This design was run with a modified .lib file in place of the original IHP SG13G2 PDK's. Gate delays, capacitances and power were changed (see the excerpt below), so these are not the results of the original IHP SG13G2. The PDK's .lef, .gds and wire RC files are unchanged.

===== config.mk =====
export PLATFORM = ihp-sg13g2
export DESIGN_NAME = opcode_sequencer
export DESIGN_NICKNAME = d
export VERILOG_FILES = /design/src/rtl/opcode_sequencer.sv
export SDC_FILE = /design/constraint.sdc
export NUM_CORES = 1
export LEC_CHECK = 0
export ABC_AREA = 0
export ABC_CLOCK_PERIOD_IN_PS = 3000
export BUFFER_PORTS_ARGS = -buffer_cell sg13g2_buf_4
export CAP_MARGIN = 20
export CORE_AREA = 20 20 197 244
export CTS_BUF_LIST = sg13g2_buf_4 sg13g2_buf_8
export CTS_CLUSTER_SIZE = 5
export DETAILED_ROUTE_END_ITERATION = 16
export DIE_AREA = 0 0 217 264
export GPL_ROUTABILITY_DRIVEN = 0
export LIB_FILES = /design/modified/sg13g2_stdcell_typ_1p20V_25C.lib
export PLACE_DENSITY = 0.83
export RECOVER_POWER = 25
export SYNTH_ARGS = -nofsm -noshare
export SYNTH_HDL_FRONTEND = slang
export SYNTH_SLANG_ARGS = --single-unit

===== constraint.sdc =====
create_clock -name clk -period 3 [get_ports clk]
set_clock_uncertainty 0.2 [all_clocks]
set_input_delay 0.15 -clock clk [delete_from_list [all_inputs] [get_ports clk]]
set_output_delay 0.15 -clock clk [all_outputs]
set_load 0.02 [all_outputs]

===== src/rtl/opcode_sequencer.sv =====
// opcode_sequencer: steps a 16-bit opcode program on each start pulse. Core words are broadcast
// with an execute strobe; control words (HALT/SETLOOP/LOOP/NOP) run locally. SEQ_CYCLE_COUNTER_EN adds run_cycles.
module opcode_sequencer #(
  parameter int PROG_DEPTH = 16,
  parameter int ADDR_WIDTH = $clog2(PROG_DEPTH)
) (
  input  logic                  clk,
  input  logic                  rst_n,
  input  logic                  prog_we,
  input  logic [ADDR_WIDTH-1:0] prog_addr,
  input  logic [15:0]           prog_data,
  input  logic                  start,
  output logic [15:0]           opcode,
  output logic                  execute,
  output logic                  busy,
  output logic                  done
`ifdef SEQ_CYCLE_COUNTER_EN
  ,
  output logic [7:0]            run_cycles
`endif
);
  typedef enum logic {IDLE = 1'b0, RUN = 1'b1} state_t;

  localparam logic [1:0] SUB_HALT    = 2'b00;
  localparam logic [1:0] SUB_SETLOOP = 2'b01;
  localparam logic [1:0] SUB_LOOP    = 2'b10;
  localparam logic [ADDR_WIDTH-1:0] LAST_ADDR = ADDR_WIDTH'(PROG_DEPTH - 1);

  state_t                state_p0, state_nxt;
  logic [ADDR_WIDTH-1:0] pc_p0, pc_nxt;
  logic [4:0]            loop_cnt_p0, loop_cnt_nxt;
  logic                  end_pend_p0, end_pend_nxt;
  logic [15:0]           prog [PROG_DEPTH];
  logic [15:0]           word_p0;
  logic                  is_ctrl_p0, halt_p0, jump_p0;
  logic [15:0]           opcode_nxt;
  logic                  execute_nxt, done_nxt;

  // Stage p0: combinational fetch and decode of prog[pc]
  assign word_p0    = prog[pc_p0];
  assign is_ctrl_p0 = (word_p0[15:14] == 2'b11) && word_p0[7];
  // end_pend_p0 is the implicit HALT after the last address; the fetched word is ignored then
  assign halt_p0    = end_pend_p0 || (is_ctrl_p0 && (word_p0[6:5] == SUB_HALT));
  assign jump_p0    = is_ctrl_p0 && (word_p0[6:5] == SUB_LOOP) && (loop_cnt_p0 != 5'd0);
  assign busy       = (state_p0 == RUN);

  always_ff @(posedge clk) begin
    if (prog_we && (state_p0 == IDLE) && !start) begin
      prog[prog_addr] <= prog_data;
    end
  end

  always_ff @(posedge clk or negedge rst_n) begin
    if (!rst_n) begin
      state_p0    <= IDLE;
      pc_p0       <= '0;
      loop_cnt_p0 <= '0;
      end_pend_p0 <= 1'b0;
      opcode      <= '0;
      execute     <= 1'b0;
      done        <= 1'b0;
    end else begin
      state_p0    <= state_nxt;
      pc_p0       <= pc_nxt;
      loop_cnt_p0 <= loop_cnt_nxt;
      end_pend_p0 <= end_pend_nxt;
      opcode      <= opcode_nxt;
      execute     <= execute_nxt;
      done        <= done_nxt;
    end
  end

  always_comb begin
    state_nxt    = state_p0;
    pc_nxt       = pc_p0;
    loop_cnt_nxt = loop_cnt_p0;
    end_pend_nxt = end_pend_p0;
    unique case (state_p0)
      IDLE: begin
        if (start) begin
          state_nxt    = RUN;
          pc_nxt       = '0;
          end_pend_nxt = 1'b0;
        end
      end
      RUN: begin
        if (halt_p0) begin
          state_nxt    = IDLE;
          pc_nxt       = '0;
          end_pend_nxt = 1'b0;
        end else begin
          pc_nxt = pc_p0 + ADDR_WIDTH'(1);
          if (is_ctrl_p0 && (word_p0[6:5] == SUB_SETLOOP)) begin
            loop_cnt_nxt = word_p0[13:9];
          end
          if (jump_p0) begin
            loop_cnt_nxt = loop_cnt_p0 - 5'd1;
            pc_nxt       = word_p0[ADDR_WIDTH-1:0];
          end
          // The last word still runs; no wrap, so flag an implicit HALT for next cycle
          if ((pc_p0 == LAST_ADDR) && !jump_p0) begin
            end_pend_nxt = 1'b1;
          end
        end
      end
      default: state_nxt = IDLE;
    endcase
  end

  // Stage p1: registered broadcast outputs
  always_comb begin
    opcode_nxt  = opcode;
    execute_nxt = 1'b0;
    done_nxt    = 1'b0;
    if (state_p0 == RUN) begin
      if (halt_p0) begin
        done_nxt = 1'b1;
      end else if (!is_ctrl_p0) begin
        opcode_nxt  = word_p0;
        execute_nxt = 1'b1;
      end
    end
  end

`ifdef SEQ_CYCLE_COUNTER_EN
  always_ff @(posedge clk or negedge rst_n) begin
    if (!rst_n) begin
      run_cycles <= '0;
    end else if ((state_p0 == IDLE) && start) begin
      run_cycles <= '0;
    end else if (execute_nxt && (run_cycles != 8'hFF)) begin
      run_cycles <= run_cycles + 8'd1;
    end
  end
`endif

endmodule

===== ihp-sg13g2_excerpts/config.mk =====
# From ihp-sg13g2/config.mk (excerpt)
# A value set with ?= is a default, which the design's own settings replace.
export DONT_USE_CELLS += \
sg13g2_lgcp_1 \
sg13g2_sighold \
sg13g2_slgcp_1 \
sg13g2_dfrbp_2
export IO_PLACER_V ?= Metal2
export IO_PLACER_H ?= Metal3
export MIN_ROUTING_LAYER    ?= Metal2
export MAX_ROUTING_LAYER    ?= Metal5

===== ihp-sg13g2_excerpts/tech.lef =====
# From ihp-sg13g2/lef/sg13g2_tech.lef (excerpt)
LAYER Metal2
  TYPE ROUTING ;
  DIRECTION VERTICAL ;
  PITCH 0.48 ;
  WIDTH 0.20 ;
END Metal2
LAYER Metal3
  TYPE ROUTING ;
  DIRECTION HORIZONTAL ;
  PITCH 0.42 ;
  WIDTH 0.20 ;
END Metal3
LAYER Metal4
  TYPE ROUTING ;
  DIRECTION VERTICAL ;
  PITCH 0.48 ;
  WIDTH 0.20 ;
END Metal4
LAYER Metal5
  TYPE ROUTING ;
  DIRECTION HORIZONTAL ;
  PITCH 0.42 ;
  WIDTH 0.20 ;
END Metal5
# From ihp-sg13g2/lef/sg13g2_stdcell.lef (excerpt)
SITE CoreSite
  CLASS CORE ;
  SIZE 0.48 BY 3.78 ;
END CoreSite

===== ihp-sg13g2_excerpts/setRC.tcl =====
# From ihp-sg13g2/setRC.tcl (excerpt)
# Resistance in kohm and capacitance in pF, per um of wire. Final timing uses extracted values instead.
set_layer_rc -layer Metal2 -resistance 2.53519E-03 -capacitance 1.69121E-04
set_layer_rc -layer Metal3 -resistance 1.54329E-03 -capacitance 1.82832E-04
set_layer_rc -layer Metal4 -resistance 6.31424E-04 -capacitance 1.66454E-04
set_layer_rc -layer Metal5 -resistance 6.84051E-04 -capacitance 8.57431E-05
set_wire_rc -signal -resistance 2.07259E-03 -capacitance 1.73072E-04
set_wire_rc -clock -resistance 2.48603E-03 -capacitance 1.44812E-04

===== ihp-sg13g2_excerpts/modified/cells.lib =====
/* modified .lib (not the original values) */
/* An excerpt, not the whole library; the values are the modified ones that the flow read. It holds,
   for a selection of cell families, the type with the most instances after synthesis (run 1). It
   also covers part of the worst setup path after synthesis (run 1). Some of that path's arcs have
   their delay table, with only the index points near the path's slews and loads. Of an arc's
   conditions, only those that set its delay on the path are kept. Further tables are examples, with
   their first few index points only. Other cells, attributes and tables are omitted. */
/* /design/modified/sg13g2_stdcell_typ_1p20V_25C.lib (modified) */
library (sg13g2_stdcell_typ_1p20V_25C) {
  delay_model : table_lookup;
  capacitive_load_unit (1,pf);
  leakage_power_unit : "1pW";
  time_unit : "1ns";
  voltage_unit : "1V";
  input_threshold_pct_fall : 50;
  input_threshold_pct_rise : 50;
  nom_voltage : 1.2;
  output_threshold_pct_fall : 50;
  output_threshold_pct_rise : 50;
  slew_lower_threshold_pct_fall : 20;
  slew_lower_threshold_pct_rise : 20;
  slew_upper_threshold_pct_fall : 80;
  slew_upper_threshold_pct_rise : 80;
  power_lut_template (POWER_7x7ds1) {
    variable_1 : input_transition_time;
    variable_2 : total_output_net_capacitance;
  }
  lu_table_template (TIMING_DELAY_7x7ds1) {
    variable_1 : input_net_transition;
    variable_2 : total_output_net_capacitance;
  }
  power_lut_template (passive_POWER_7x1ds1) {
    variable_1 : input_transition_time;
  }
  cell (sg13g2_a22oi_1) {
    area : 10.8486;
    cell_leakage_power : 348.551;
    pin (Y) {
      direction : "output";
      function : "!((A1*A2)+(B1*B2))";
      timing () {
        related_pin : "A1";
        timing_sense : negative_unate;
        timing_type : combinational;
        cell_rise (TIMING_DELAY_7x7ds1) {
          index_1 ("0.0186, 0.0966");
          index_2 ("0.001, 0.0234");
          values ( \
            "0.0594828, 0.204105", \
            "0.0902308, 0.240742" \
          );
        }
      }
    }
    pin (A1) {
      direction : "input";
      capacitance : 0.00242082;
    }
    pin (A2) {
      direction : "input";
      capacitance : 0.00241464;
    }
    pin (B1) {
      direction : "input";
      capacitance : 0.00236954;
    }
    pin (B2) {
      direction : "input";
      capacitance : 0.002352;
    }
  }
  cell (sg13g2_and2_1) {
    area : 9.072;
    cell_leakage_power : 188.526;
    pin (X) {
      direction : "output";
      function : "(A*B)";
      timing () {
        related_pin : "A";
        timing_sense : positive_unate;
        timing_type : combinational;
        cell_rise (TIMING_DELAY_7x7ds1) {
          index_1 ("0.0186, 0.0966, 0.174");
          index_2 ("0.001, 0.0234, 0.039");
          values ( \
            "0.0808829, 0.1648, 0.218118", \
            "0.120154, 0.205259, 0.258484", \
            "0.145925, 0.232038, 0.285539" \
          );
        }
      }
    }
    pin (A) {
      direction : "input";
      capacitance : 0.00284767;
    }
    pin (B) {
      direction : "input";
      capacitance : 0.00284045;
    }
  }
  cell (sg13g2_buf_1) {
    area : 7.2576;
    cell_leakage_power : 233.872;
    pin (X) {
      direction : "output";
      function : "A";
      internal_power () {
        related_pin : "A";
        rise_power (POWER_7x7ds1) {
          index_1 ("0.0186, 0.0966, 0.174");
          index_2 ("0.001, 0.0234");
          values ( \
            "0.00880021, 0.00943161", \
            "0.0083823, 0.00889983", \
            "0.0084408, 0.00882046" \
          );
        }
      }
    }
    pin (A) {
      direction : "input";
      capacitance : 0.00215022;
    }
  }
  cell (sg13g2_buf_16) {
    area : 45.36;
    pin (X) {
      direction : "output";
      function : "A";
      timing () {
        related_pin : "A";
        timing_sense : positive_unate;
        timing_type : combinational;
        cell_rise (TIMING_DELAY_7x7ds1) {
          index_1 ("0.0186, 0.0966");
          index_2 ("0.001, 0.3744");
          values ( \
            "0.0817156, 0.189715", \
            "0.136671, 0.246413" \
          );
        }
      }
    }
    pin (A) {
      direction : "input";
      capacitance : 0.0161974;
    }
  }
  cell (sg13g2_buf_4) {
    area : 14.5152;
    pin (X) {
      direction : "output";
      function : "A";
      timing () {
        related_pin : "A";
        timing_sense : positive_unate;
        timing_type : combinational;
        cell_rise (TIMING_DELAY_7x7ds1) {
          index_1 ("0.0186, 0.0966, 0.174");
          index_2 ("0.001, 0.0936");
          values ( \
            "0.10346, 0.213849", \
            "0.164341, 0.276457", \
            "0.207421, 0.323148" \
          );
        }
      }
    }
    pin (A) {
      direction : "input";
      capacitance : 0.00351704;
    }
  }
  cell (sg13g2_buf_8) {
    area : 23.5872;
    pin (X) {
      direction : "output";
      function : "A";
      timing () {
        related_pin : "A";
        timing_sense : positive_unate;
        timing_type : combinational;
        cell_rise (TIMING_DELAY_7x7ds1) {
          index_1 ("0.0186, 0.0966");
          index_2 ("0.001, 0.1872");
          values ( \
            "0.0815708, 0.187918", \
            "0.136771, 0.244835" \
          );
        }
      }
    }
    pin (A) {
      direction : "input";
      capacitance : 0.00813749;
    }
  }
  cell (sg13g2_dfrbpq_1) {
    area : 48.9888;
    cell_leakage_power : 939.349;
    pin (Q) {
      direction : "output";
      function : "IQ";
      timing () {
        related_pin : "CLK";
        timing_sense : non_unate;
        timing_type : rising_edge;
        cell_rise (TIMING_DELAY_7x7ds1) {
          index_1 ("0.0186, 0.0966");
          index_2 ("0.001, 0.0234, 0.039");
          values ( \
            "0.257915, 0.365567, 0.437039", \
            "0.319907, 0.428508, 0.500171" \
          );
        }
      }
    }
    pin (CLK) {
      direction : "input";
      capacitance : 0.00235423;
      internal_power () {
        rise_power (passive_POWER_7x1ds1) {
          index_1 ("0.0186, 0.0966");
          values ( \
            "0.0127038, 0.0122596" \
          );
        }
      }
    }
    pin (D) {
      direction : "input";
      capacitance : 0.00120668;
    }
    pin (RESET_B) {
      direction : "input";
      capacitance : 0.00432366;
    }
    ff (IQ,IQN) {
      clear : "RESET_B'";
      clocked_on : "CLK";
      next_state : "D";
    }
  }
  cell (sg13g2_inv_1) {
    area : 5.4432;
    cell_leakage_power : 177.039;
    pin (Y) {
      direction : "output";
      function : "!(A)";
      timing () {
        related_pin : "A";
        timing_sense : negative_unate;
        timing_type : combinational;
        cell_rise (TIMING_DELAY_7x7ds1) {
          index_1 ("0.0186, 0.0966, 0.174");
          index_2 ("0.001, 0.0234");
          values ( \
            "0.0285849, 0.118007", \
            "0.0553684, 0.177057", \
            "0.0687484, 0.223832" \
          );
        }
      }
    }
    pin (A) {
      direction : "input";
      capacitance : 0.00266673;
    }
  }
  cell (sg13g2_mux2_1) {
    area : 18.144;
    cell_leakage_power : 546.873;
    pin (X) {
      direction : "output";
      function : "(!S*A0)+(S*A1)";
      timing () {
        related_pin : "A1";
        timing_sense : positive_unate;
        timing_type : combinational;
        cell_fall (TIMING_DELAY_7x7ds1) {
          index_1 ("0.0186, 0.0966");
          index_2 ("0.001, 0.0234");
          values ( \
            "0.141611, 0.250781", \
            "0.187866, 0.298478" \
          );
        }
      }
      internal_power () {
        related_pin : "S";
        rise_power (POWER_7x7ds1) {
          index_1 ("0.0186, 0.0966");
          index_2 ("0.001, 0.0234, 0.039");
          values ( \
            "0.00934907, 0.00974109, 0.00976942", \
            "0.00925499, 0.00962713, 0.00968728" \
          );
        }
      }
    }
    pin (A0) {
      direction : "input";
      capacitance : 0.00216883;
    }
    pin (A1) {
      direction : "input";
      capacitance : 0.00225;
    }
    pin (S) {
      direction : "input";
      capacitance : 0.00393924;
    }
  }
  cell (sg13g2_mux4_1) {
    area : 38.1024;
    pin (X) {
      direction : "output";
      function : "(A0*(!S0*!S1))+(A1*(S0*!S1))+(A2*(!S0*S1))+(A3*(S0*S1))";
      timing () {
        related_pin : "S0";
        timing_sense : negative_unate;
        timing_type : combinational;
        when : "(A2 * !A3 * S1)";
        cell_fall (TIMING_DELAY_7x7ds1) {
          index_1 ("0.0186, 0.0966, 0.174");
          index_2 ("0.001, 0.0234, 0.039");
          values ( \
            "0.284459, 0.402637, 0.461367", \
            "0.342265, 0.460237, 0.519125", \
            "0.37914, 0.496984, 0.555232" \
          );
        }
      }
    }
    pin (A0) {
      direction : "input";
      capacitance : 0.00217027;
    }
    pin (A1) {
      direction : "input";
      capacitance : 0.0021526;
    }
    pin (A2) {
      direction : "input";
      capacitance : 0.00216922;
    }
    pin (A3) {
      direction : "input";
      capacitance : 0.00221739;
    }
    pin (S0) {
      direction : "input";
      capacitance : 0.00643405;
    }
    pin (S1) {
      direction : "input";
      capacitance : 0.00391408;
    }
  }
  cell (sg13g2_nand2_1) {
    area : 7.2576;
    cell_leakage_power : 178.74;
    pin (Y) {
      direction : "output";
      function : "!(A*B)";
      timing () {
        related_pin : "A";
        timing_sense : negative_unate;
        timing_type : combinational;
        cell_rise (TIMING_DELAY_7x7ds1) {
          index_1 ("0.0186, 0.0966, 0.174");
          index_2 ("0.001, 0.0234");
          values ( \
            "0.0295334, 0.112918", \
            "0.0568173, 0.168367", \
            "0.0704331, 0.2123" \
          );
        }
      }
    }
    pin (A) {
      direction : "input";
      capacitance : 0.00334768;
    }
    pin (B) {
      direction : "input";
      capacitance : 0.00345462;
    }
  }
  cell (sg13g2_nor2_1) {
    area : 7.2576;
    cell_leakage_power : 162.53;
    pin (Y) {
      direction : "output";
      function : "!(A+B)";
      timing () {
        related_pin : "A";
        timing_sense : negative_unate;
        timing_type : combinational;
        cell_rise (TIMING_DELAY_7x7ds1) {
          index_1 ("0.0186, 0.0966");
          index_2 ("0.001, 0.0234, 0.039");
          values ( \
            "0.0641803, 0.264563, 0.401925", \
            "0.100384, 0.312181, 0.450005" \
          );
        }
      }
    }
    pin (A) {
      direction : "input";
      capacitance : 0.00252376;
    }
    pin (B) {
      direction : "input";
      capacitance : 0.00242282;
    }
  }
  cell (sg13g2_o21ai_1) {
    area : 9.072;
    cell_leakage_power : 301.403;
    pin (Y) {
      direction : "output";
      function : "!((A1+A2)*B1)";
      timing () {
        related_pin : "A1";
        timing_sense : negative_unate;
        timing_type : combinational;
        cell_rise (TIMING_DELAY_7x7ds1) {
          index_1 ("0.0186, 0.0966");
          index_2 ("0.001, 0.0234");
          values ( \
            "0.0688467, 0.230336", \
            "0.0982087, 0.263713" \
          );
        }
      }
    }
    pin (A1) {
      direction : "input";
      capacitance : 0.00259609;
    }
    pin (A2) {
      direction : "input";
      capacitance : 0.00257226;
    }
    pin (B1) {
      direction : "input";
      capacitance : 0.00247142;
    }
  }
  cell (sg13g2_or2_1) {
    area : 9.072;
    cell_leakage_power : 242.428;
    pin (X) {
      direction : "output";
      function : "(A+B)";
      timing () {
        related_pin : "A";
        timing_sense : positive_unate;
        timing_type : combinational;
        cell_rise (TIMING_DELAY_7x7ds1) {
          index_1 ("0.0186, 0.0966, 0.174");
          index_2 ("0.001, 0.0234, 0.039");
          values ( \
            "0.0715857, 0.155373, 0.210533", \
            "0.118784, 0.203236, 0.258463", \
            "0.149221, 0.234777, 0.289952" \
          );
        }
      }
    }
    pin (A) {
      direction : "input";
      capacitance : 0.00241938;
    }
    pin (B) {
      direction : "input";
      capacitance : 0.00225118;
    }
  }
  cell (sg13g2_tiehi) {
    area : 7.2576;
    cell_leakage_power : 88.2605;
    pin (L_HI) {
      direction : "output";
      function : "1";
    }
  }
}

Results with the modified .lib:
# == Use of the excerpt's cells after synthesis (run 1) ==
# synth_cells_by_type
cell_type,n,total_area_um2
dfrbpq_1,285,13961.8
mux2_1,280,5080.3
mux4_1,77,2933.9
buf_1,45,326.6
nor2_1,20,145.2
inv_1,13,70.8
nand2_1,9,65.3
and2_1,8,72.6
buf_4,7,101.6
a22oi_1,7,75.9
o21ai_1,7,63.5
buf_8,3,70.8
buf_16,2,90.7
or2_1,1,9.1
tiehi,1,7.3
other types (15),83,807.4
total,848,23882.7

# == Cell delays on the worst setup path before layout (run 1) ==
# No wires, ideal clock.
# synth_launch
path_type,flip-flop to flip-flop
launch_clk_at_ns,0.0000
# synth_path_arcs
cell_type,arc,edge_in_out,in_slew_ns,output_load_pF,cell_delay_ns
dfrbpq_1,CLK->Q,rise->rise,0.0000,0.0083,0.2780
buf_8,A->X,rise->rise,0.0744,0.0548,0.1521
buf_16,A->X,rise->rise,0.0620,0.0589,0.1292
buf_4,A->X,rise->rise,0.0443,0.0675,0.2033
buf_4,A->X,rise->rise,0.1207,0.0727,0.2654
buf_4,A->X,rise->rise,0.1299,0.0629,0.2588
mux4_1,S0->X,rise->fall,0.1174,0.0022,0.3584
mux4_1,A3->X,fall->fall,0.0553,0.0022,0.2780
mux2_1,A1->X,fall->fall,0.0658,0.0012,0.1707
# synth_path_end
arrival_time_ns,2.0940
required_ns,2.5889
path_slack_ns,0.4949

Results with the modified .lib:
==> results of run 1 <==
-- final cells by class --
cell class                      count  area [sq um]  share of cell area
Tie cell                          256          1860              0.0650
Sequential cell                   285         14000               0.489
Multi-Input combinational cell    455          8930               0.312
Timing Repair Buffer              182          1840              0.0645
Inverter                           14          78.0             0.00273
Clock buffer                       81          1910              0.0668
-- sequential cells by signal (all words and copies together) (netlist names) --
register	cells
done	1
prog	256
loop_cnt_p0	5
execute	1
pc_p0	4
busy	1
end_pend_p0	1
opcode	16
-- per-stage QoR --
step	cell area [sq um]	total power, mW	utilization
final	28600	13.1	0.738
after global routing	28600	13.3	0.738
after CTS	28800	13.1	0.743
after detailed placement	26600	9.11	0.686
after global placement	26600	9.08	0.686
after floorplan	25700	8.67	-
-- cell families (layout without fill, tap and decap cells) --
| group | count (synthesis) | in the layout | share of synthesized area |
|---|---|---|---|
| and+or+nand+nor | 72 | 72 | 0.0264 |
| AOI/OAI and AO/OA | 26 | 26 | 0.0115 |
| buffers and inverters | 107 | 277 | 0.0416 |
| DFF | 285 | 285 | 0.585 |
| muxes | 357 | 357 | 0.336 |
| other | 1 | 256 | 0.000304 |
-- final timing paths --
| path | to | slack, ps | cells after the start |
|---|---|---|---|
| max | pc_p0[0] | 150 | 8 |
| min | prog[2][0] | 140 | 4 |
| max reg2reg | pc_p0[0] | 150 | 8 |
| min reg2reg | loop_cnt_p0[4] | 270 | 1 |
| max in group asynchronous | pc_p0[0] | 1570 | 3 |
| min in group asynchronous | opcode[15] | 520 | 2 |
-- layer usage --
metal | wire length [microns] | up-vias | part of all wire
Metal5 | 46 | - | 0.0011
Metal4 | 1420 | 2 | 0.034
Metal3 | 17600 | 204 | 0.42
Metal2 | 22800 | 3652 | 0.55
Metal1 | - | 4013 | -
-- tightest hold or removal path, cell delays in order --
cell and delay [ps]:
buf_4 110, nand2b_1 100, nand2b_1 180, mux2_1 230
-- placed cells by master (no fill, tap or decap), types with 8 or more instances in the layout --
| master | Yosys | final |
|---|---|---|
| buf_1 | 45 | 120 |
| dfrbpq_1 | 285 | 284 |
| mux4_1 | 77 | 77 |
| nand2b_1 | 8 | 8 |
| buf_2 | 36 | 11 |
| dlygate4sd3_1 | 0 | 18 |
| nand2_1 | 9 | 9 |
| buf_8 | 3 | 92 |
| mux2_1 | 280 | 280 |
| nor2_1 | 20 | 20 |
| inv_1 | 13 | 13 |
| and2_1 | 8 | 8 |
| tiehi | 1 | 256 |
| buf_4 | 7 | 22 |
-- what timing repair did --
| item | in CTS | in global routing |
|---|---|---|
| gates resized for setup | 0 | 4 |
| setup endpoints to repair | 0 | 11 |
| hold buffers | 18 | 0 |
| hold endpoints to repair | 143 | 0 |
-- power breakdown --
group / switching (mW) / total, mW / internal (mW)
sequential: 0.139 / 6.70 / 6.56
combinational: 0.700 / 2.32 / 1.62
clock: 1.03 / 4.05 / 3.02
==> flow_metrics.py, run 1 <==
metrics = {
    "outcome": {
        "status": "complete, but fails checks",
        "violations": "max-fanout violations",
    },
    "die": {
        "die_x_microns": 217,
        "dieArea_sq_um": 57300,
        "core_sq_um": 38700,
        "tap_cells": 0,
        "start_util": 0.617,
        "io_pins": 43,
        "dieHeight_microns": 264,
        "rows": 58,
    },
    "global_routing": {
        "grt_pass1_wl_microns": 63400,
        "busiest_layer": "Metal2",
        "grt_max_degree": 17,
        "grt_use_metal4": 0.00241,
        "gr-total-overflow": 0,
        "groute.usage.overall": 0.0980,
        "antenna_found_initial": 0,
        "grt_pass1_vias": 8332,
        "use_metal2": 0.255,
        "gr-usage-metal3": 0.147,
    },
    "yosys": {
        "syn_area_per_cell_sq_um": 28.2,
        "synthFlopType": "dfrbpq_1",
        "syn_area_sq_um": 23900,
        "netlist_top_cells_count": "dfrbpq_1 (285), mux2_1 (280), mux4_1 (77)",
        "synth_top_area_frac": 0.585,
        "yosys_warnings": 1,
        "synth_area_leaders": "dfrbpq_1 (58%), mux2_1 (21%), mux4_1 (12%), buf_1 (1.4%), buf_2 (1.4%)",
        "synth_seq_cells": 285,
        "synth.distinct_cells": 30,
        "synth-seq-area-share": 0.585,
        "yosysMostFrequentCell": "dfrbpq_1",
        "syn_inst": 848,
        "yosysTopAreaCell": "dfrbpq_1",
    },
    "placement": {
        "dp.cells": 1174,
        "dp_slack_ps": 178,
        "dp_hpwl_microns": 30500,
        "io_buffers": 42,
    },
    "clocking": {
        "cts_buffer_depth": 3,
        "cts_tree": "done",
        "clk_pin_slew_ps": 40,
        "clk_latency_ps": 490,
        "numCtsBuffers": 74,
        "cts.root.buffer_cell": "buf_8",
        "h-tree-depth": 4,
        "cts.sinks": 285,
        "postCtsSetupBuffers": 0,
    },
    "timing": {
        "period_needed_ps": 2850,
        "setup_violations": 0,
        "slew_viol_final": 0,
        "fanout_violations": 1,
        "rsz0062_at_grt": "false",
        "maxClockFrequency_mhz": 351,
        "fin_ws_ps": 147,
        "timing.slew.headroom": 0.719,
        "tightestPinTransition_ps": 706,
        "whs_ps": 144,
        "hold_viol": 0,
        "fin_tns_setup_ps": 0,
        "fin_crit_sh": 0.951,
    },
    "finish": {
        "drive_gt1_frac": 0.102,
        "stdcell_count": 1273,
        "num_antenna_cells": 0,
        "area_growth_syn_to_layout_pct": 19.7,
        "num-fill-cells": 1463,
        "nNetsFinal": 1292,
    },
    "critical_path": {
        "path_cells": "buf_8 -> buf_2 -> buf_1 -> mux4_1 -> mux4_1 -> mux2_1 -> a22oi_1 -> inv_1",
        "path_buf_inv": 4,
        "cp-end-kind": "flip-flop",
        "crit_slowest_cell": "mux4_1",
        "critPathRequiredTime_ps": 3080,
        "arrival_ps": 2930,
        "cp_max_fo": 8,
        "crit_start": "pc_p0[0]",
        "reg2reg_from": "pc_p0[0]",
        "slowest_delay_ps": 500,
        "setup.worst_path.start_class": "flip-flop",
        "worstSetupPathType": "flip-flop to flip-flop",
        "path_delay_family": "multiplexers",
        "cp_common_cell": "mux4_1",
    },
    "drt": {
        "drc": 0,
        "wl_microns": 41900,
        "route.vias.total": 7871,
        "postRouteAntennaNets": 0,
        "drt_iter0_markers": 394,
        "drtPass1Iterations": 4,
        "routedWlPerCell_microns": 32.9,
        "routed_via_density": 6.18,
    },
    "flow_run": {
        "maxCapViolCount": 0,
    },
    "worst_hold_path": {
        "hold_class": "input port to flip-flop",
        "hold_start": "prog_addr[1]",
    },
    "power": {
        "ir_drop_uv": 5930,
        "p_leak_nw": 1460,
        "power_density_nw_per_um2": 457,
    },
}
No activity file was read; power rests on OpenSTA's default activity.
==> run 2: changes to the inputs <==
--- a/config.mk
+++ b/config.mk
@@ -18,6 +18,7 @@
 export LIB_FILES = /design/modified/sg13g2_stdcell_typ_1p20V_25C.lib
 export PLACE_DENSITY = 0.83
 export RECOVER_POWER = 25
+export REMOVE_ABC_BUFFERS = 1
 export SYNTH_ARGS = -nofsm -noshare
 export SYNTH_HDL_FRONTEND = slang
 export SYNTH_SLANG_ARGS = --single-unit
Results with the modified .lib:
==> flow_metrics.py, run 2 (synthesis results as in run 1) <==
metrics = {
    "timing": {
        "fin_ws_ps": 139,
        "tightestPinTransition_ps": 619,
        "setup_violations": 0,
        "timing.slew.headroom": 0.753,
        "period_needed_ps": 2860,
        "hold_viol": 0,
        "fanout_violations": 1,
        "maxClockFrequency_mhz": 350,
        "slew_viol_final": 0,
        "fin_crit_sh": 0.954,
        "rsz0062_at_grt": "false",
        "fin_tns_setup_ps": 0,
        "whs_ps": 63.1,
    },
    "critical_path": {
        "critPathRequiredTime_ps": 3120,
        "cp_max_fo": 8,
        "setup.worst_path.start_class": "flip-flop",
        "worstSetupPathType": "flip-flop to flip-flop",
        "crit_start": "pc_p0[0]",
        "cp-end-kind": "flip-flop",
        "reg2reg_from": "pc_p0[0]",
        "rr_worst_depth": 7,
        "crit_end": "loop_cnt_p0[1]",
        "r2r_end": "loop_cnt_p0[1]",
        "r2r_slack_ps": 140,
        "arrival_ps": 2980,
    },
    "drt": {
        "postRouteAntennaNets": 0,
        "wl_metal2_microns": 23700,
        "routedWlPerCell_microns": 33.8,
        "metal4_length_microns": 1200,
        "wl_microns": 42800,
        "drc": 0,
        "drt_iter0_markers": 323,
        "route.vias.total": 7792,
        "drtPass1Iterations": 5,
        "metal3_length_microns": 17900,
        "routed_via_density": 6.14,
    },
    "finish": {
        "area_growth_syn_to_layout_pct": 19.3,
        "num_antenna_cells": 0,
        "largestRegisters": "prog: 256 flops, opcode: 16 flops, loop_cnt_p0: 5 flops",
        "drive_gt1_frac": 0.101,
        "regMostFlops": "prog",
        "final_cell_mix": "dfrbpq_1 (285), mux2_1 (280), tiehi (256), buf_1 (117), buf_8 (87)",
        "seqCellArea_sq_um": 14000,
        "mostFrequentLayoutCell": "dfrbpq_1",
        "num-fill-cells": 1470,
        "nNetsFinal": 1288,
        "largest_reg_flops": 256,
        "multi_input_area_sq_um": 8930,
    },
    "power": {
        "p_leak_nw": 1460,
        "ir_drop_uv": 7830,
        "power_density_nw_per_um2": 459,
    },
    "clocking": {
        "clk_pin_slew_ps": 40,
        "cts.sinks": 285,
        "h-tree-depth": 4,
        "numCtsBuffers": 74,
        "cts_buffer_depth": 3,
        "cts_tree": "done",
        "cts.root.buffer_cell": "buf_8",
        "clk_latency_ps": 510,
    },
    "outcome": {
        "violations": "max-fanout violations",
        "status": "complete, but fails checks",
    },
    "global_routing": {
        "antenna_found_initial": 0,
        "gr-usage-metal3": 0.150,
        "grt_pass1_vias": 8341,
        "groute.usage.overall": 0.101,
        "grt_max_degree": 17,
        "gr-total-overflow": 0,
        "use_metal2": 0.269,
        "grt_use_metal4": 0,
        "busiest_layer": "Metal2",
        "grt_pass1_wl_microns": 64900,
    },
    "placement": {
        "dp_hpwl_microns": 31300,
        "io_buffers": 42,
        "dp_slack_ps": 52.9,
    },
    "die": {
        "start_util": 0.617,
        "dieArea_sq_um": 57300,
        "rows": 58,
        "io_pins": 43,
        "tap_cells": 0,
        "core_sq_um": 38700,
        "die_x_microns": 217,
        "dieHeight_microns": 264,
    },
    "worst_hold_path": {
        "holdPathStages": 4,
        "hold_class": "input port to flip-flop",
    },
    "flow_run": {
        "maxCapViolCount": 0,
    },
}
==> run 2: final cells by class <==
type	instances	share of cell area
sequential	285	0.490
multi-input combinational	455	0.313
clock buffer	81	0.0671
tie	256	0.0652
timing repair buffer	178	0.0613
inverter	14	0.00274
==> run 2: metrics by stage <==
stage | instance area, sq um | std cells | utilization | power (mW)
after floorplan | 24800 | 1010 | - | 8.90
after global placement | 26400 | 1170 | 0.682 | 9.09
after detailed placement | 26400 | 1170 | 0.682 | 9.11
after CTS | 28600 | 1269 | 0.739 | 13.1
after global routing | 28500 | 1269 | 0.735 | 13.4
final | 28500 | 1269 | 0.735 | 13.1
==> run 2: power breakdown <==
part | internal, mW | switching [mW]
sequential | 6.56 | 0.150
clock | 3.02 | 1.03
combinational | 1.61 | 0.691
==> run 2: what timing repair did <==
item,in CTS,in global routing
setup buffers,0,0
endpoints found under the setup margin,0,25
endpoints found under the hold margin,172,0
hold buffers,18,0
gates resized for setup,0,3
==> run 2: per-layer routing <==
layer,part of all wire,vias to the layer above
Metal1,-,3992
Metal2,0.55,3636
Metal3,0.42,158
Metal5,0.00054,-
Metal4,0.028,6
==> run 2: worst max-delay path, cell delays in order (launching register included) <==
cell	delay (ps)
dfrbpq_1	320
buf_1	210
buf_1	560
mux4_1	530
mux4_1	380
mux2_1	230
and2_1	110
a21o_1	120
==> run 2: worst min-delay path by stage <==
stage / from / end / slack [ps]
2_1_floorplan: rst_n / busy / 110
3_3_place_gp: loop_cnt_p0[4] / loop_cnt_p0[4] / 240
3_5_place_dp: loop_cnt_p0[4] / loop_cnt_p0[4] / 240
4_1_cts: prog_addr[0] / prog[5][10] / 40
5_1_grt: prog_addr[0] / prog[5][10] / 50
6_report: prog_addr[0] / prog[5][10] / 60
==> run 3: changes to the inputs <==
--- a/config.mk
+++ b/config.mk
@@ -15,6 +15,7 @@
 export DETAILED_ROUTE_END_ITERATION = 16
 export DIE_AREA = 0 0 217 264
 export GPL_ROUTABILITY_DRIVEN = 0
+export HOLD_SLACK_MARGIN = 0.1
 export LIB_FILES = /design/modified/sg13g2_stdcell_typ_1p20V_25C.lib
 export PLACE_DENSITY = 0.83
 export RECOVER_POWER = 25
Results with the modified .lib:
==> flow_metrics.py, run 3 (synthesis results as in run 1) <==
metrics = {
    "outcome": {
        "status": "complete, but fails checks",
        "violations": "max-fanout violations",
    },
    "drt": {
        "wl_metal2_microns": 23800,
        "wl_microns": 43000,
        "routedWlPerCell_microns": 33.7,
        "routed_via_density": 6.14,
        "drc": 0,
        "metal3_length_microns": 18000,
        "drt_iter0_markers": 346,
        "drtPass1Iterations": 5,
        "metal4_length_microns": 1260,
        "postRouteAntennaNets": 0,
        "route.vias.total": 7826,
    },
    "timing": {
        "fin_crit_sh": 0.953,
        "fanout_violations": 1,
        "fin_tns_setup_ps": 0,
        "slew_viol_final": 0,
        "setup_violations": 0,
        "timing.slew.headroom": 0.749,
        "tightestPinTransition_ps": 630,
        "whs_ps": 222,
        "period_needed_ps": 2860,
        "maxClockFrequency_mhz": 350,
        "hold_viol": 0,
    },
    "clocking": {
        "h-tree-depth": 4,
        "cts.sinks": 285,
        "cts.root.buffer_cell": "buf_8",
        "cts_tree": "done",
        "cts_buffer_depth": 3,
        "clk_pin_slew_ps": 40,
        "numCtsBuffers": 74,
        "clk_latency_ps": 510,
    },
    "die": {
        "tap_cells": 0,
        "dieArea_sq_um": 57300,
        "core_sq_um": 38700,
        "rows": 58,
        "die_x_microns": 217,
        "io_pins": 43,
        "dieHeight_microns": 264,
        "start_util": 0.617,
    },
    "global_routing": {
        "grt_pass1_vias": 8362,
        "gr-total-overflow": 0,
        "grt_max_degree": 17,
        "antenna_found_initial": 0,
        "groute.usage.overall": 0.101,
        "grt_pass1_wl_microns": 65000,
    },
    "power": {
        "power_mw": 13.1,
        "p_sw_mw": 1.88,
        "power_density_nw_per_um2": 457,
        "seqPwrFrac": 0.513,
        "ir_drop_uv": 7400,
        "switching_share": 0.143,
        "p_leak_nw": 1460,
        "intPower_mw": 11.2,
        "p_comb_frac": 0.177,
        "power_frac_clock": 0.310,
    },
    "finish": {
        "fin_util": 0.738,
        "largest_reg_flops": 256,
        "nNetsFinal": 1294,
        "final_cell_mix": "dfrbpq_1 (285), mux2_1 (280), tiehi (256), buf_1 (117), buf_8 (88)",
        "fin_area_sq_um": 28600,
        "mostFrequentLayoutCell": "dfrbpq_1",
        "regMostFlops": "prog",
        "num_antenna_cells": 0,
        "drive_gt1_frac": 0.102,
        "largestRegisters": "prog: 256 flops, opcode: 16 flops, loop_cnt_p0: 5 flops",
        "area_growth_syn_to_layout_pct": 19.7,
    },
    "placement": {
        "dpl_cell_area_sq_um": 26400,
        "dp_hpwl_microns": 31300,
        "io_buffers": 42,
    },
    "critical_path": {
        "cp-end-kind": "flip-flop",
        "rr_worst_depth": 9,
        "arrival_ps": 2980,
        "reg2reg_from": "pc_p0[3]",
        "r2r_slack_ps": 140,
        "critPathRequiredTime_ps": 3120,
        "cp_max_fo": 7,
        "setup.worst_path.start_class": "flip-flop",
        "worstSetupPathType": "flip-flop to flip-flop",
        "r2r_end": "loop_cnt_p0[1]",
    },
    "flow_run": {
        "maxCapViolCount": 0,
    },
    "worst_hold_path": {
        "holdPathStages": 5,
        "hold_class": "input port to flip-flop",
        "whs_endpoint": "prog[12][3]",
        "hold_start": "prog_addr[3]",
    },
}
## run 3: cell types whose count changed in the layout (fill, tap and decap cells not counted), sizes merged
cell	delta
buf	+2
dlygate4sd3	+4
## run 3: worst max-delay path, stage by stage (launching register included)
cell,delay (ps)
dfrbpq_1,510
buf_1,330
nor2b_1,260
a22oi_1,150
a22oi_1,260
nand4_1,230
buf_1,260
mux2_1,240
and2_1,110
a21o_1,120
## run 3: how the worst max path moves through the flow
stage | start | to | cells past startpoint
final | pc_p0[3] | loop_cnt_p0[1] | 9
after global routing | busy | prog[7][9] | 7
after CTS | busy | prog[6][2] | 5
after detailed placement | busy | prog[6][9] | 5
after global placement | busy | prog[6][4] | 5
after floorplan | pc_p0[0] | opcode[0] | 5
## run 3: per-stage QoR
stage                     setup WS, ps  std cells
after floorplan                  -2040       1010
after global placement            94.2       1170
after detailed placement          52.9       1170
after CTS                         83.3       1273
after global routing             -5.69       1275
final                              142       1275
## run 3: power by group through the flow
stage | logic [mW] | clock network [mW] | registers (mW)
after floorplan | 1.96 | 0 | 6.93
after global placement | 2.32 | 0 | 6.77
after detailed placement | 2.33 | 0 | 6.78
after CTS | 2.36 | 4.06 | 6.71
after global routing | 2.41 | 4.22 | 6.73
final | 2.31 | 4.06 | 6.71
## run 3: repair_timing
| action | CTS | global route |
|---|---|---|
| setup buffers | 0 | 2 |
| endpoints found under the setup margin | 0 | 38 |
| hold buffers | 22 | 0 |
| hold endpoints to repair | 197 | 0 |
| resized for setup | 0 | 6 |
## run 3: area by class of cell
cell class	instances	area, sq um
multi-input combinational	455	8930
inverter	14	78.0
tie	256	1860
sequential	285	14000
fill	1454	10100
timing repair buffer	184	1850
clock buffer	81	1910
## run 3: layer usage
layer,share of wire,track usage,up-vias
Metal5,0.00026,0,-
Metal4,0.029,0,2
Metal3,0.42,0.150,174
Metal2,0.55,0.269,3645
Metal1,-,-,4005
